--- src/rtl/sky130_fd_io__lvc_b2b_pkg.sv ---
// Shared types and constants for the LVC b2b ground-clamp sequencer.
// The state encoding and the safe reset value for ogc_en live here.
package sky130_fd_io__lvc_b2b_pkg;

  typedef enum logic [2:0] {
    IDLE,
    APPLY,
    SETTLE,
    CHECK,
    DONE,
    FAULT
  } state_t;

  localparam int MAX_DOM = 16;

  // All domains joined: the safe state.
  localparam logic [MAX_DOM-1:0] OGC_RST = '1;

endpackage

--- src/rtl/sky130_fd_io__lvc_b2b_rr_arb.sv ---
// Combinational round-robin picker for pending domains.
// Search starts at last+1 and wraps around to last.
module sky130_fd_io__lvc_b2b_rr_arb #(
  parameter int NDOM = 4,
  parameter int IW   = $clog2(NDOM)
) (
  input  logic [NDOM-1:0] pend,
  input  logic [IW-1:0]   last,
  output logic [IW-1:0]   sel,
  output logic            any_pend
);

  // Walk from farthest to nearest so the nearest hit wins.
  always_comb begin
    sel      = '0;
    any_pend = |pend;
    for (int k = NDOM; k >= 1; k--) begin
      if (pend[(int'(last) + k) % NDOM]) begin
        sel = IW'((int'(last) + k) % NDOM);
      end
    end
  end

endmodule

--- src/rtl/sky130_fd_io__lvc_b2b_seq.sv ---
// Join/isolate sequencer for the b2b ground clamps.
// One domain at a time: apply, settle, check, then ack or fault.
module sky130_fd_io__lvc_b2b_seq
  import sky130_fd_io__lvc_b2b_pkg::*;
#(
  parameter int NDOM        = 4,
  parameter int SETTLE_CYC  = 16,
  parameter int TIMEOUT_CYC = 255,
  parameter int CNT_W       = 8,
  parameter int IW          = $clog2(NDOM)
) (
  input  logic            clk,
  input  logic            reset,
  input  logic [NDOM-1:0] req_join,
  input  logic [NDOM-1:0] dom_good,
  input  logic            clr_fault,
  output logic [NDOM-1:0] ogc_en,
  output logic [NDOM-1:0] ack,
  output logic            busy,
  output logic            fault,
  output logic [IW-1:0]   fault_dom
);

  localparam logic [CNT_W-1:0] SETTLE_INIT = CNT_W'(SETTLE_CYC - 1);
  localparam logic [CNT_W-1:0] TMO_INIT    = CNT_W'(TIMEOUT_CYC);

  state_t            state_q, state_d;
  logic [IW-1:0]     sel_q, sel_d;
  logic              tgt_q, tgt_d;
  logic [CNT_W-1:0]  cnt_q, cnt_d;
  logic [NDOM-1:0]   ogc_q, ogc_d;
  logic [IW-1:0]     last_q, last_d;
  logic              fault_q, fault_d;
  logic [IW-1:0]     fdom_q, fdom_d;

  logic [NDOM-1:0]   pend;
  logic [IW-1:0]     pick;
  logic              any_pend;

  assign pend = req_join ^ ogc_q;

  sky130_fd_io__lvc_b2b_rr_arb #(
    .NDOM (NDOM),
    .IW   (IW)
  ) u_arb (
    .pend     (pend),
    .last     (last_q),
    .sel      (pick),
    .any_pend (any_pend)
  );

  // Next-state and datapath updates for the sequencer.
  always_comb begin
    state_d = state_q;
    sel_d   = sel_q;
    tgt_d   = tgt_q;
    cnt_d   = cnt_q;
    ogc_d   = ogc_q;
    last_d  = last_q;
    fault_d = fault_q;
    fdom_d  = fdom_q;
    unique case (state_q)
      IDLE: begin
        if (any_pend && !fault_q) begin
          sel_d   = pick;
          tgt_d   = req_join[pick];
          state_d = APPLY;
        end
      end
      APPLY: begin
        ogc_d[sel_q] = tgt_q;
        cnt_d        = SETTLE_INIT;
        state_d      = SETTLE;
      end
      SETTLE: begin
        if (cnt_q == '0) begin
          cnt_d   = TMO_INIT;
          state_d = CHECK;
        end else begin
          cnt_d = cnt_q - 1'b1;
        end
      end
      CHECK: begin
        if (!tgt_q || dom_good[sel_q]) begin
          state_d = DONE;
        end else if (cnt_q == '0) begin
          fault_d = 1'b1;
          fdom_d  = sel_q;
          state_d = FAULT;
        end else begin
          cnt_d = cnt_q - 1'b1;
        end
      end
      DONE: begin
        last_d  = sel_q;
        state_d = IDLE;
      end
      FAULT: begin
        if (clr_fault) begin
          fault_d = 1'b0;
          state_d = IDLE;
        end
      end
      default: state_d = IDLE;
    endcase
  end

  // State and datapath registers; reset rejoins every domain.
  always_ff @(posedge clk) begin
    if (reset) begin
      state_q <= IDLE;
      sel_q   <= '0;
      tgt_q   <= 1'b1;
      cnt_q   <= '0;
      ogc_q   <= OGC_RST[NDOM-1:0];
      last_q  <= IW'(NDOM - 1);
      fault_q <= 1'b0;
      fdom_q  <= '0;
    end else begin
      state_q <= state_d;
      sel_q   <= sel_d;
      tgt_q   <= tgt_d;
      cnt_q   <= cnt_d;
      ogc_q   <= ogc_d;
      last_q  <= last_d;
      fault_q <= fault_d;
      fdom_q  <= fdom_d;
    end
  end

  // Ack is decoded from DONE so it drops at once on reset.
  always_comb begin
    ack = '0;
    if (state_q == DONE) begin
      ack[sel_q] = 1'b1;
    end
  end

  assign ogc_en    = ogc_q;
  assign busy      = (state_q != IDLE);
  assign fault     = fault_q;
  assign fault_dom = fdom_q;

endmodule
--- config.mk ---
export PLATFORM = asap7
export DESIGN_NAME = sky130_fd_io__lvc_b2b_seq
export DESIGN_NICKNAME = d
export VERILOG_FILES = /design/src/rtl/sky130_fd_io__lvc_b2b_pkg.sv /design/src/rtl/sky130_fd_io__lvc_b2b_rr_arb.sv /design/src/rtl/sky130_fd_io__lvc_b2b_seq.sv
export SDC_FILE = /design/constraint.sdc
export NUM_CORES = 1
export LEC_CHECK = 0
export BUFFER_PORTS_ARGS = -buffer_cell BUFx4_ASAP7_75t_R
export CELL_PAD_IN_SITES_DETAIL_PLACEMENT = 0
export CELL_PAD_IN_SITES_GLOBAL_PLACEMENT = 1
export CORE_UTILIZATION = 42
export CORNER = TC
export CTS_BUF_LIST = BUFx4_ASAP7_75t_R BUFx8_ASAP7_75t_R
export DETAILED_ROUTE_END_ITERATION = 8
export GPL_TIMING_DRIVEN = 0
export PLACE_DENSITY = 0.89
export SYNTH_ARGS = -nofsm -noshare
export SYNTH_HDL_FRONTEND = slang
export SYNTH_SLANG_ARGS = --single-unit
--- constraint.sdc ---
# times in ps, capacitances in fF
create_clock -name clk -period 265 [get_ports clk]
set_input_delay 26.5 -clock clk [delete_from_list [all_inputs] [get_ports clk]]
set_output_delay 26.5 -clock clk [all_outputs]
set_load 1 [all_outputs]
==> out/qor.yml, run 1 <==
clock_network:
  cts_sinks: 23
  cts_buffers: 3
  clkTransAtPathRegs_ps: 25
  clk_latency_ps: 53
  cts_max_level: 1
  holdBufCountCts: 0
  cts_tree: "done"
  clockBufferDepth: 2
  root_buffer: "BUFx4"
synthesis:
  synthTopCellsByArea: "DFFHQNx1 (31%), NAND2x1 (5.6%), AO21x1 (5.2%)"
  syn_area_um2: 21.9
  synth.ff_latch_count: 23
  yosys.cell_types.count: 36
  async_reset_ff_frac: 0
  synth_flop_cell: "DFFHQNx1"
  syn_inst: 177
  netlist.area_leader.share: 0.306
  synth_area_leader_cell: "DFFHQNx1"
  syn_avg_cell_area_um2: 0.124
  ys_seq_area_frac: 0.306
  synth_warnings: 1
  synth_fp_nets: 188
status:
  status: "finished, final reports clean"
die:
  rows: 26
  die_w_um: 9.23
  dieArea_um2: 85.1
  fp.dieH_um: 9.23
  coreArea_um2: 50.4
  initial_core_util: 0.435
  ios: 23
flow_run:
  maxCapViolCount: 0
sta:
  final_hold_viol_count: 0
  setup_ws_ps: 1.43
  setup_viol: 0
  fin_crit_ps: 264
  finalCritPeriodShare: 0.995
  worst_slew_pin_slew_ps: 74.3
  grt_setup_unrepaired: "true"
  fmax_mhz: 3790
  setup_tns_ps: 0
  worst_clock_skew_ps: 2.55
  final_max_slew_viol_count: 0
  slew_headroom: 0.768
grt:
  grt_usage: 0.0623
  grt_max_degree: 13
  grt-ovfl-total: 0
  grt_pass1_vias: 1571
  grt_pass1_wl_um: 702
place:
  portBuffers: 22
  finalWeightedCongestion: 0.544
  hpwl_um: 305
  pre_cts_ws_ps: -17.7
hold_path:
  hp-class: "primary input to flop"
  worstHoldPathCells: 4
worst_setup_path:
  path_max_fanout: 5
  worstSetupPathType: "flop to primary output"
  rr_worst_depth: 7
  worst-endpoint-arrival_ps: 237
  start_kind: "flop"
  reg2reg_setup_slack_ps: 4
  endpoint_kind: "primary output"
  crit_required_ps: 239
route:
  routedWlPerCell_um: 1.49
  num_vias: 1716
  drtIter0Drc: 36
  drc: 0
  routed_via_density: 6.15
  wl_um: 417
  firstDrtPassIters: 3
  route.antenna.remaining_nets: 0
power_and_ir_drop:
  powerDensity_nw_per_um2: 22500
  ir_drop_mv: 5.37
  power_leakage_nw: 27.8
final_layout:
  nFillCells: 273
  drive_above_1_share: 0.471
  nets: 239
  syn2layout_area_growth_pct: 30.6
  final_cell_mix: "BUFx4 (26), INVx1 (22), BUFx3 (22), DFFHQNx1 (22), NAND2x1 (13)"
  mostFrequentLayoutCell: "BUFx4"
  num_antenna_cells: 0
[where the power goes]
group,internal (W),switching (W)
sequential,0.000148,0.0000226
clock,0.0000273,0.0000314
combinational,0.000219,0.000195
[worst paths after layout]
kind | start | to
hold / removal | req_join[1] | tgt_q
setup reg to reg | state_q[2] | cnt_q[4]
setup / recovery | state_q[0] | ack[3]
hold reg to reg | cnt_q[6] | cnt_q[6]
[critical path, stage by stage (launching register included)]
cell and delay [ps]:
DFFHQNx1 57, BUFx6f 22, NAND2x2 13, OR2x2 31
OR3x1 28, INVx1 8, BUFx4 23
[cells by family (layout without fill, tap and decap cells)]
group / count (synthesis) / in the layout / share of synthesized area
AO/OA/AOI/OAI: 54 / 54 / 0.283
AND/OR/NAND/NOR: 58 / 58 / 0.264
buffers and inverters: 34 / 84 / 0.0891
flip-flops: 23 / 23 / 0.306
XOR/XNOR: 8 / 8 / 0.0585
[metrics by stage]
step	instances	instance area, um2	utilization	hold WS (ps)	total power, W
after global routing	279	28.6	0.568	14.1	0.000665
after CTS	272	27.8	0.552	14.5	0.000616
after detailed placement	251	25.7	0.510	69.2	0.000496
after floorplan	177	21.9	-	46.6	0.000453
final	279	28.6	0.568	15.0	0.000643
after global placement	251	25.7	0.510	68.5	0.000495
[repair_timing]
action,in CTS,in global routing
gates cloned,1,0
setup buffers,16,7
endpoints found under the setup margin,13,12
resized for setup,5,5
pin swaps,6,8
[metal layers]
layer / global-route usage / wire length (um)
M2: 0.148 / 181
M3: 0.115 / 191
M4: 0.0204 / 32
M5: 0.0199 / 11
M6: 0 / 0
M7: 0 / 0
[sequential cells by signal, indices dropped and copies added, names as in the netlist]
register and flops:
ogc_en 4, state_q 3, fault 1, last_q 2, tgt_q 1, cnt_q 8
sel_q 2, fault_dom 2
[area by class of cell]
| cell class | count | area, um2 | share of cell area |
|---|---|---|---|
| Clock buffer | 4 | 0.408 | 0.0143 |
| Tap cell | 52 | 1.52 | 0.0530 |
| Multi-Input combinational cell | 120 | 13.3 | 0.466 |
| Buffer | 8 | 0.889 | 0.0311 |
| Timing Repair Buffer | 46 | 4.52 | 0.158 |
| Inverter | 26 | 1.24 | 0.0433 |
| Sequential cell | 23 | 6.72 | 0.235 |
[Yosys cell counts, types with 2 or more instances]
library cell	number
AND3x1	4
AND4x1	4
AO22x1	2
BUFx3	2
OAI21x1	7
INVx1	24
BUFx2	4
OR4x1	3
AOI21x1	6
AO32x1	2
XOR2x2	4
DFFHQNx1	23
AND4x2	3
AND2x2	3
AO21x1	13
OR3x1	11
OA211x2	8
OA21x2	9
AOI211x1	3
OR2x2	4
OR5x1	2
XNOR2x2	4
BUFx6f	2
NAND2x1	14
NOR2x1	5
No activity file was read; power rests on OpenSTA's default activity.
==> run 2: changes to the inputs <==
--- a/config.mk
+++ b/config.mk
@@ -5,6 +5,7 @@
 export SDC_FILE = /design/constraint.sdc
 export NUM_CORES = 1
 export LEC_CHECK = 0
+export ABC_AREA = 1
 export BUFFER_PORTS_ARGS = -buffer_cell BUFx4_ASAP7_75t_R
 export CELL_PAD_IN_SITES_DETAIL_PLACEMENT = 0
 export CELL_PAD_IN_SITES_GLOBAL_PLACEMENT = 1
==> run 2 against run 1 <==
Net effect:
- the flow now finishes with violations (setup timing)
- sequential share of layout area is 4.3 points lower
- count of clock-buffer cells in the layout stayed put
- hold slack worse by 5.8 ps
- routed wire length is 23% higher
- sequential power is 2% higher
- synthesized area is 25% higher
- synthesized cell count is 36% higher
- critical path depth is 4 higher
- cell count is 25% higher
- via count is 21% higher
- largest cell class unchanged
==> out/qor.yml, run 2 <==
grt:
  grt_max_degree: 13  # unchanged
  grt_use_m3: 0.139  # was 0.115
  grt_use_m4: 0.00933  # was 0.0204
  grt_pass1_wl_um: 878  # was 702 um
  grt-ovfl-total: 0  # unchanged
  busiest_layer: "M2"  # unchanged
  grt_pass1_vias: 2030  # was 1571
  grt_use_m2: 0.154  # was 0.148
  grt_usage: 0.0661  # was 0.0623
die:
  dieArea_um2: 102  # was 85.1 um2
  die_w_um: 10.1  # was 9.23 um
  fp.dieH_um: 10.1  # was 9.23 um
  coreArea_um2: 63.0  # was 50.4 um2
  ios: 23  # unchanged
  rows: 29  # was 26
  initial_core_util: 0.436  # was 0.435
final_layout:
  num_antenna_cells: 0  # unchanged
  top_register: "cnt_q"  # unchanged
  largest_reg_flops: 8  # unchanged
  finalNonFillerCells: 350  # was 279
  syn2layout_area_growth_pct: 27.6  # was 30.6%
  mostFrequentLayoutCell: "NOR2x1"  # was BUFx4
  final_cell_mix: "NOR2x1 (29), BUFx4 (26), INVx1 (24)"  # was BUFx4 (26), INVx1 (22), BUFx3 (22), DFFHQNx1 (22), NAND2x1 (13)
  drive_above_1_share: 0.418  # was 0.471
  final_core_util: 0.556  # was 0.568
  nets: 304  # was 239
  finalInstanceArea_um2: 35.0  # was 28.6 um2
hold_path:
  hp-class: "primary input to flop"  # unchanged
  worstHoldPathCells: 3  # was 4
clock_network:
  clockBufferDepth: 2  # unchanged
  cts_buffers: 3  # unchanged
  cts_max_level: 1  # unchanged
  cts_sinks: 23  # unchanged
  holdBufCountCts: 0  # unchanged
  clk_latency_ps: 53  # about the same
  root_buffer: "BUFx4"  # unchanged
  cts_tree: "done"  # unchanged
  clkTransAtPathRegs_ps: 25  # about the same
route:
  route.antenna.remaining_nets: 0  # unchanged
  firstDrtPassIters: 4  # was 3
  drtIter0Drc: 50  # was 36
  drc: 0  # unchanged
  num_vias: 2082  # was 1716
  routedWlPerCell_um: 1.46  # was 1.49 um
  wl_um: 512  # was 417 um
  routed_via_density: 5.95  # was 6.15
sta:
  slew_headroom: 0.800  # was 0.768
  final_max_slew_viol_count: 0  # unchanged
  setup_viol: 10  # was 0
  fmax_mhz: 3520  # was 3790 MHz
  finalCritPeriodShare: 1.07  # was 0.995
  setup_ws_ps: -19.2  # was 1.43 ps
  worst_clock_skew_ps: 2.48  # was 2.55 ps
  worst_slew_pin_slew_ps: 64.0  # was 74.3 ps
  fin_crit_ps: 284  # was 264 ps
  final_hold_viol_count: 0  # unchanged
  setup_tns_ps: -69.4  # was 0 ps
  grt_setup_unrepaired: "true"  # unchanged
power_and_ir_drop:
  pwr-share-clk: 0.073  # was 0.091
  netSwitchingFraction: 0.444  # was 0.387
  intPower_w: 0.000443  # was 0.000394 W
  pwr-share-comb: 0.707  # was 0.643
  p_seq_frac: 0.220  # was 0.266
  power_leakage_nw: 33.5  # was 27.8 nW
  ir_drop_mv: 4.99  # was 5.37 mV
  switchingPower_w: 0.000353  # was 0.000249 W
  powerDensity_nw_per_um2: 22700  # was 22500 nW/um2
worst_setup_path:
  crit_required_ps: 307  # was 239 ps
  crit_start: "last_q[0]"  # was state_q[0]
  path_max_fanout: 4  # was 5
  r2r_start: "last_q[0]"  # was state_q[2]
  endpoint_kind: "flop"  # was primary output
  reg2reg_setup_slack_ps: -19  # was 4 ps
  cp-endpoint: "tgt_q"  # was ack[3]
  worst-endpoint-arrival_ps: 327  # was 237 ps
  worstSetupPathType: "flop to flop"  # was flop to primary output
  rr_endpoint: "tgt_q"  # was cnt_q[4]
  rr_worst_depth: 10  # was 7
  start_kind: "flop"  # unchanged
synthesis:
  syn_area_um2: 27.4  # was 21.9 um2
  synthTopCellsByArea: "DFFHQNx1 (24%), NOR2x1 (11%), OAI21x1 (9.4%)"  # was DFFHQNx1 (31%), NAND2x1 (5.6%), AO21x1 (5.2%)
  ys_seq_area_frac: 0.244  # was 0.306
  syn_avg_cell_area_um2: 0.114  # was 0.124 um2
  yosys.cell_types.count: 31  # was 36
  synth_area_leader_cell: "DFFHQNx1"  # unchanged
  netlist.area_leader.share: 0.244  # was 0.306
  synth.ff_latch_count: 23  # unchanged
  synth_commonest_cells: "NOR2x1 (34), INVx1 (28), DFFHQNx1 (23)"  # was INVx1 (24), DFFHQNx1 (23), NAND2x1 (14)
  synth_flop_cell: "DFFHQNx1"  # unchanged
  async_reset_ff_frac: 0  # unchanged
  synth_warnings: 1  # unchanged
  synth_fp_nets: 251  # was 188
  yosys.cell_count.top_type: "NOR2x1"  # was INVx1
  syn_inst: 240  # was 177
place:
  hpwl_um: 398  # was 305 um
  place_inst: 320  # was 251
  placed_cell_area_um2: 31.4  # was 25.7 um2
  portBuffers: 22  # unchanged
  finalWeightedCongestion: 0.545  # was 0.544
status:
  status: "finished, violations left"  # was finished, final reports clean
  violations: "setup timing"
flow_run:
  maxCapViolCount: 0  # unchanged
-- run 2: cell types whose count changed after synthesis, moves of 5 or more --
cell     change
AND2x2       +6
AND3x1       +5
AOI21x1     +11
NAND2x1      +8
NOR2x1      +29
OA211x2      -5
OA21x2       +5
OAI21x1     +15
-- run 2: cells by family (layout without fill, tap and decap cells) --
| logic type | after synthesis | after routing | synth area share |
|---|---|---|---|
| xor gates and xnor gates | 6 | 6 | 0.0356 |
| and+or+nand+nor | 96 | 96 | 0.330 |
| DFF | 23 | 23 | 0.244 |
| AOI/OAI and AO/OA | 74 | 74 | 0.300 |
| buffers and inverters | 41 | 93 | 0.0898 |
-- run 2: final cells by class --
| type | count | area, um2 |
|---|---|---|
| inverter | 35 | 1.90 |
| fill | 332 | 28.0 |
| tap | 58 | 1.69 |
| timing repair buffer | 48 | 4.69 |
| multi-input combinational | 176 | 18.8 |
| clock buffer | 4 | 0.408 |
| buffer | 6 | 0.816 |
| sequential | 23 | 6.72 |
-- run 2: worst min-delay path by stage --
stage,startpoint,end,slack (ps)
after floorplan,req_join[2],tgt_q,39
after global placement,cnt_q[2],cnt_q[2],67
after detailed placement,req_join[2],tgt_q,68
after CTS,req_join[2],tgt_q,9
after global routing,req_join[2],tgt_q,12
final,req_join[2],tgt_q,9
-- run 2: metrics by stage --
stage / hold slack (ps) / total power [W] / worst slack (ps)
final: 9.17 / 0.000795 / -19.2
after global placement: 67.3 / 0.000624 / -35.0
after detailed placement: 68.2 / 0.000626 / -34.9
after floorplan: 39.3 / 0.000573 / -15.6
after global routing: 12.1 / 0.000825 / -31.4
after CTS: 9.39 / 0.000770 / -16.4
-- run 2: critical path, stage by stage (launching register included) --
cell and delay [ps]:
DFFHQNx1 72, XNOR2x1 46, INVx4 21, OAI21x1 18, NAND2x1 22, NAND2x1 13
AOI21x1 14, NOR2x1 23, OAI21x1 17, OAI21x1 12, OAI21x1 15
-- run 2: power groups by stage --
stage | Combinational [W] | Sequential [W] | Clock [W]
2_1_floorplan | 0.000389 | 0.000184 | 0
3_3_place_gp | 0.000437 | 0.000186 | 0
6_report | 0.000562 | 0.000175 | 0.0000580
5_1_grt | 0.000585 | 0.000178 | 0.0000619
3_5_place_dp | 0.000440 | 0.000187 | 0
4_1_cts | 0.000537 | 0.000175 | 0.0000589
-- run 2: repair_timing --
| action | in CTS | in global routing |
|---|---|---|
| pin swaps | 14 | 6 |
| gates resized for setup | 20 | 9 |
| gates cloned | 1 | 0 |
| setup endpoints to repair | 19 | 17 |
| setup buffers | 22 | 3 |
-- run 2: layer usage --
metal  routed length, um  part of all wire
M7                     0                 0
M6                     0                 0
M5                    12             0.023
M4                    30             0.059
M3                   271              0.53
M2                   198              0.39
==> run 3: changes to the inputs <==
--- a/config.mk
+++ b/config.mk
@@ -14,7 +14,7 @@
 export CTS_BUF_LIST = BUFx4_ASAP7_75t_R BUFx8_ASAP7_75t_R
 export DETAILED_ROUTE_END_ITERATION = 8
 export GPL_TIMING_DRIVEN = 0
-export PLACE_DENSITY = 0.89
+export PLACE_DENSITY_LB_ADDON = 0.1
 export SYNTH_ARGS = -nofsm -noshare
 export SYNTH_HDL_FRONTEND = slang
 export SYNTH_SLANG_ARGS = --single-unit
==> run 3 against run 2 <==
Net effect:
- clock skew up 1.3 ps
- global-route usage up 0.22 points
- register-to-register slack about the same
- cell area down 3.2%
- the flow still finishes with violations (setup timing)
- highest routed layer unchanged
- non-clock buffer count down 6
- die area unchanged
- cell count down 1.7%
- core utilization down 1.8 points
- clock power down 1%
==> out/qor.yml, run 3 (synthesized netlist as in run 2, its figures left out) <==
status:
  status: "finished, violations left"  # unchanged
  violations: "setup timing"  # unchanged
power_and_ir_drop:
  power_leakage_nw: 31.7  # was 33.5 nW
  powerDensity_nw_per_um2: 22200  # was 22700 nW/um2
  pwr-share-comb: 0.691  # was 0.707
  intPower_w: 0.000418  # was 0.000443 W
  ir_drop_mv: 4.75  # was 4.99 mV
  p_seq_frac: 0.232  # was 0.220
  netSwitchingFraction: 0.446  # was 0.444
  switchingPower_w: 0.000336  # was 0.000353 W
  pwr-share-clk: 0.076  # was 0.073
grt:
  grt_pass1_wl_um: 892  # was 878 um
  busiest_layer: "M2"  # unchanged
  grt-ovfl-total: 0  # unchanged
  grt_use_m2: 0.173  # was 0.154
  grt_pass1_vias: 1936  # was 2030
  grt_max_degree: 15  # was 13
  grt_use_m3: 0.124  # was 0.139
  grt_use_m4: 0.0182  # was 0.00933
  grt_usage: 0.0683  # was 0.0661
worst_setup_path:
  crit_required_ps: 311  # was 307 ps
  rr_endpoint: "cnt_q[0]"  # was tgt_q
  rr_worst_depth: 10  # unchanged
  path_max_fanout: 5  # was 4
  cp-endpoint: "cnt_q[0]"  # was tgt_q
  worst-endpoint-arrival_ps: 331  # was 327 ps
  r2r_start: "state_q[2]"  # was last_q[0]
  worstSetupPathType: "flop to flop"  # unchanged
  crit_start: "state_q[2]"  # was last_q[0]
  start_kind: "flop"  # unchanged
  reg2reg_setup_slack_ps: -20  # was -19 ps
  endpoint_kind: "flop"  # unchanged
final_layout:
  num_antenna_cells: 0  # unchanged
  top_register: "cnt_q"  # unchanged
  drive_above_1_share: 0.374  # was 0.418
  largest_reg_flops: 8  # unchanged
  mostFrequentLayoutCell: "NOR2x1"  # unchanged
  syn2layout_area_growth_pct: 23.6  # was 27.6%
  nFillCells: 391  # was 332
  final_cell_mix: "NOR2x1 (33), INVx1 (27), BUFx4 (25)"  # was NOR2x1 (29), BUFx4 (26), INVx1 (24)
  nets: 298  # was 304
sta:
  setup_ws_ps: -19.9  # was -19.2 ps
  slew_headroom: 0.788  # was 0.800
  final_hold_viol_count: 0  # unchanged
  worst_clock_skew_ps: 3.80  # was 2.48 ps
  fin_crit_ps: 285  # was 284 ps
  worst_slew_pin_slew_ps: 67.8  # was 64.0 ps
  final_max_slew_viol_count: 0  # unchanged
  setup_viol: 12  # was 10
  finalCritPeriodShare: 1.08  # was 1.07
  setup_tns_ps: -114  # was -69.4 ps
  grt_setup_unrepaired: "true"  # unchanged
  fmax_mhz: 3510  # was 3520 MHz
die:
  die_w_um: 10.1  # unchanged
  fp.dieH_um: 10.1  # unchanged
  ios: 23  # unchanged
  rows: 29  # unchanged
  dieArea_um2: 102  # unchanged
  initial_core_util: 0.436  # unchanged
  coreArea_um2: 63.0  # unchanged
clock_network:
  cts_max_level: 1  # unchanged
  root_buffer: "BUFx4"  # unchanged
  clkTransAtPathRegs_ps: 28  # was 25 ps
  clk_latency_ps: 55  # was 53 ps
  cts_buffers: 3  # unchanged
  clockBufferDepth: 2  # unchanged
  cts_tree: "done"  # unchanged
  cts_sinks: 23  # unchanged
  holdBufCountCts: 0  # unchanged
hold_path:
  hp-class: "primary input to flop"  # unchanged
route:
  firstDrtPassIters: 3  # was 4
  drt-m2-wl_um: 241  # was 198 um
  routed_via_density: 5.98  # was 5.95
  routedWlPerCell_um: 1.52  # was 1.46 um
  route.m4.wl_um: 28  # was 30 um
  wl_m3_um: 241  # was 271 um
  drtIter0Drc: 32  # was 50
  route.antenna.remaining_nets: 0  # unchanged
  drc: 0  # unchanged
  num_vias: 2058  # was 2082
  wl_um: 522  # was 512 um
flow_run:
  maxCapViolCount: 0  # unchanged
place:
  pre_cts_ws_ps: -36.8  # was -34.9 ps
  portBuffers: 22  # unchanged
  finalWeightedCongestion: 0.563  # was 0.545
  hpwl_um: 408  # was 398 um
-- run 3: cell types whose count changed in the layout (fill, tap and decap cells not counted), sizes merged --
cell / before / now
BUF: 58 / 51
INV: 35 / 36
-- run 3: final cells by class --
| type | instances | area [um2] | share of cell area |
|---|---|---|---|
| plain buffers | 6 | 0.816 | 0.0241 |
| clock buffers | 3 | 0.306 | 0.00903 |
| clock inverters | 1 | 0.0875 | 0.00258 |
| flip-flops and latches | 23 | 6.72 | 0.198 |
| well taps | 58 | 1.69 | 0.0499 |
| multi-input cells | 176 | 18.5 | 0.544 |
| repair buffers | 42 | 4.05 | 0.120 |
| inverters | 35 | 1.78 | 0.0525 |
-- run 3: layer usage --
layer,up-vias,share of wire
M6,0,0
M3,54,0.46
M7,-,0
M1,878,-
M4,13,0.054
M2,1113,0.46
M5,0,0.021
-- run 3: how the worst min path moves through the flow --
stage,depth (start not counted),end,startpoint,slack (ps)
detailed placement,2,cnt_q[2],cnt_q[2],66
global placement,2,cnt_q[2],cnt_q[2],66
floorplan,2,tgt_q,req_join[2],39
CTS,3,tgt_q,req_join[2],8
finish,3,tgt_q,req_join[2],9
global route,3,tgt_q,req_join[2],9
-- run 3: metrics by stage --
stage          cells  hold WS (ps)  power (W)  cell area, um2  utilization
5_1_grt          344          9.40   0.000785            33.9        0.538
6_report         344          9.36   0.000753            33.9        0.538
2_1_floorplan    240          39.3   0.000573            27.5            -
3_5_place_dp     320          66.4   0.000629            31.4        0.499
4_1_cts          342          8.47   0.000750            33.6        0.534
3_3_place_gp     320          66.1   0.000629            31.4        0.499
-- run 3: critical path, stage by stage, from the launching register on --
cell	delay, ps
DFFHQNx1	72
INVx3	15
NOR2x2	15
NAND2x2	11
OR4x1	38
NOR2x1	23
NAND2x2	14
NAND2x2	22
BUFx12f	23
OA21x2	21
OA21x2	20
-- run 3: what timing repair did --
item / 4_1_cts / 5_1_grt
setup buffers: 17 / 2
setup endpoints to repair: 19 / 19
resized for setup: 12 / 4
cloned: 1 / 0
pin swaps: 12 / 9
-- run 3: power by group through the flow --
| stage | clock network [W] | registers [W] | logic, W |
|---|---|---|---|
| 3_5_place_dp | 0 | 0.000187 | 0.000443 |
| 4_1_cts | 0.0000587 | 0.000175 | 0.000516 |
| 2_1_floorplan | 0 | 0.000184 | 0.000389 |
| 3_3_place_gp | 0 | 0.000187 | 0.000442 |
| 6_report | 0.0000573 | 0.000175 | 0.000521 |
| 5_1_grt | 0.0000614 | 0.000177 | 0.000546 |
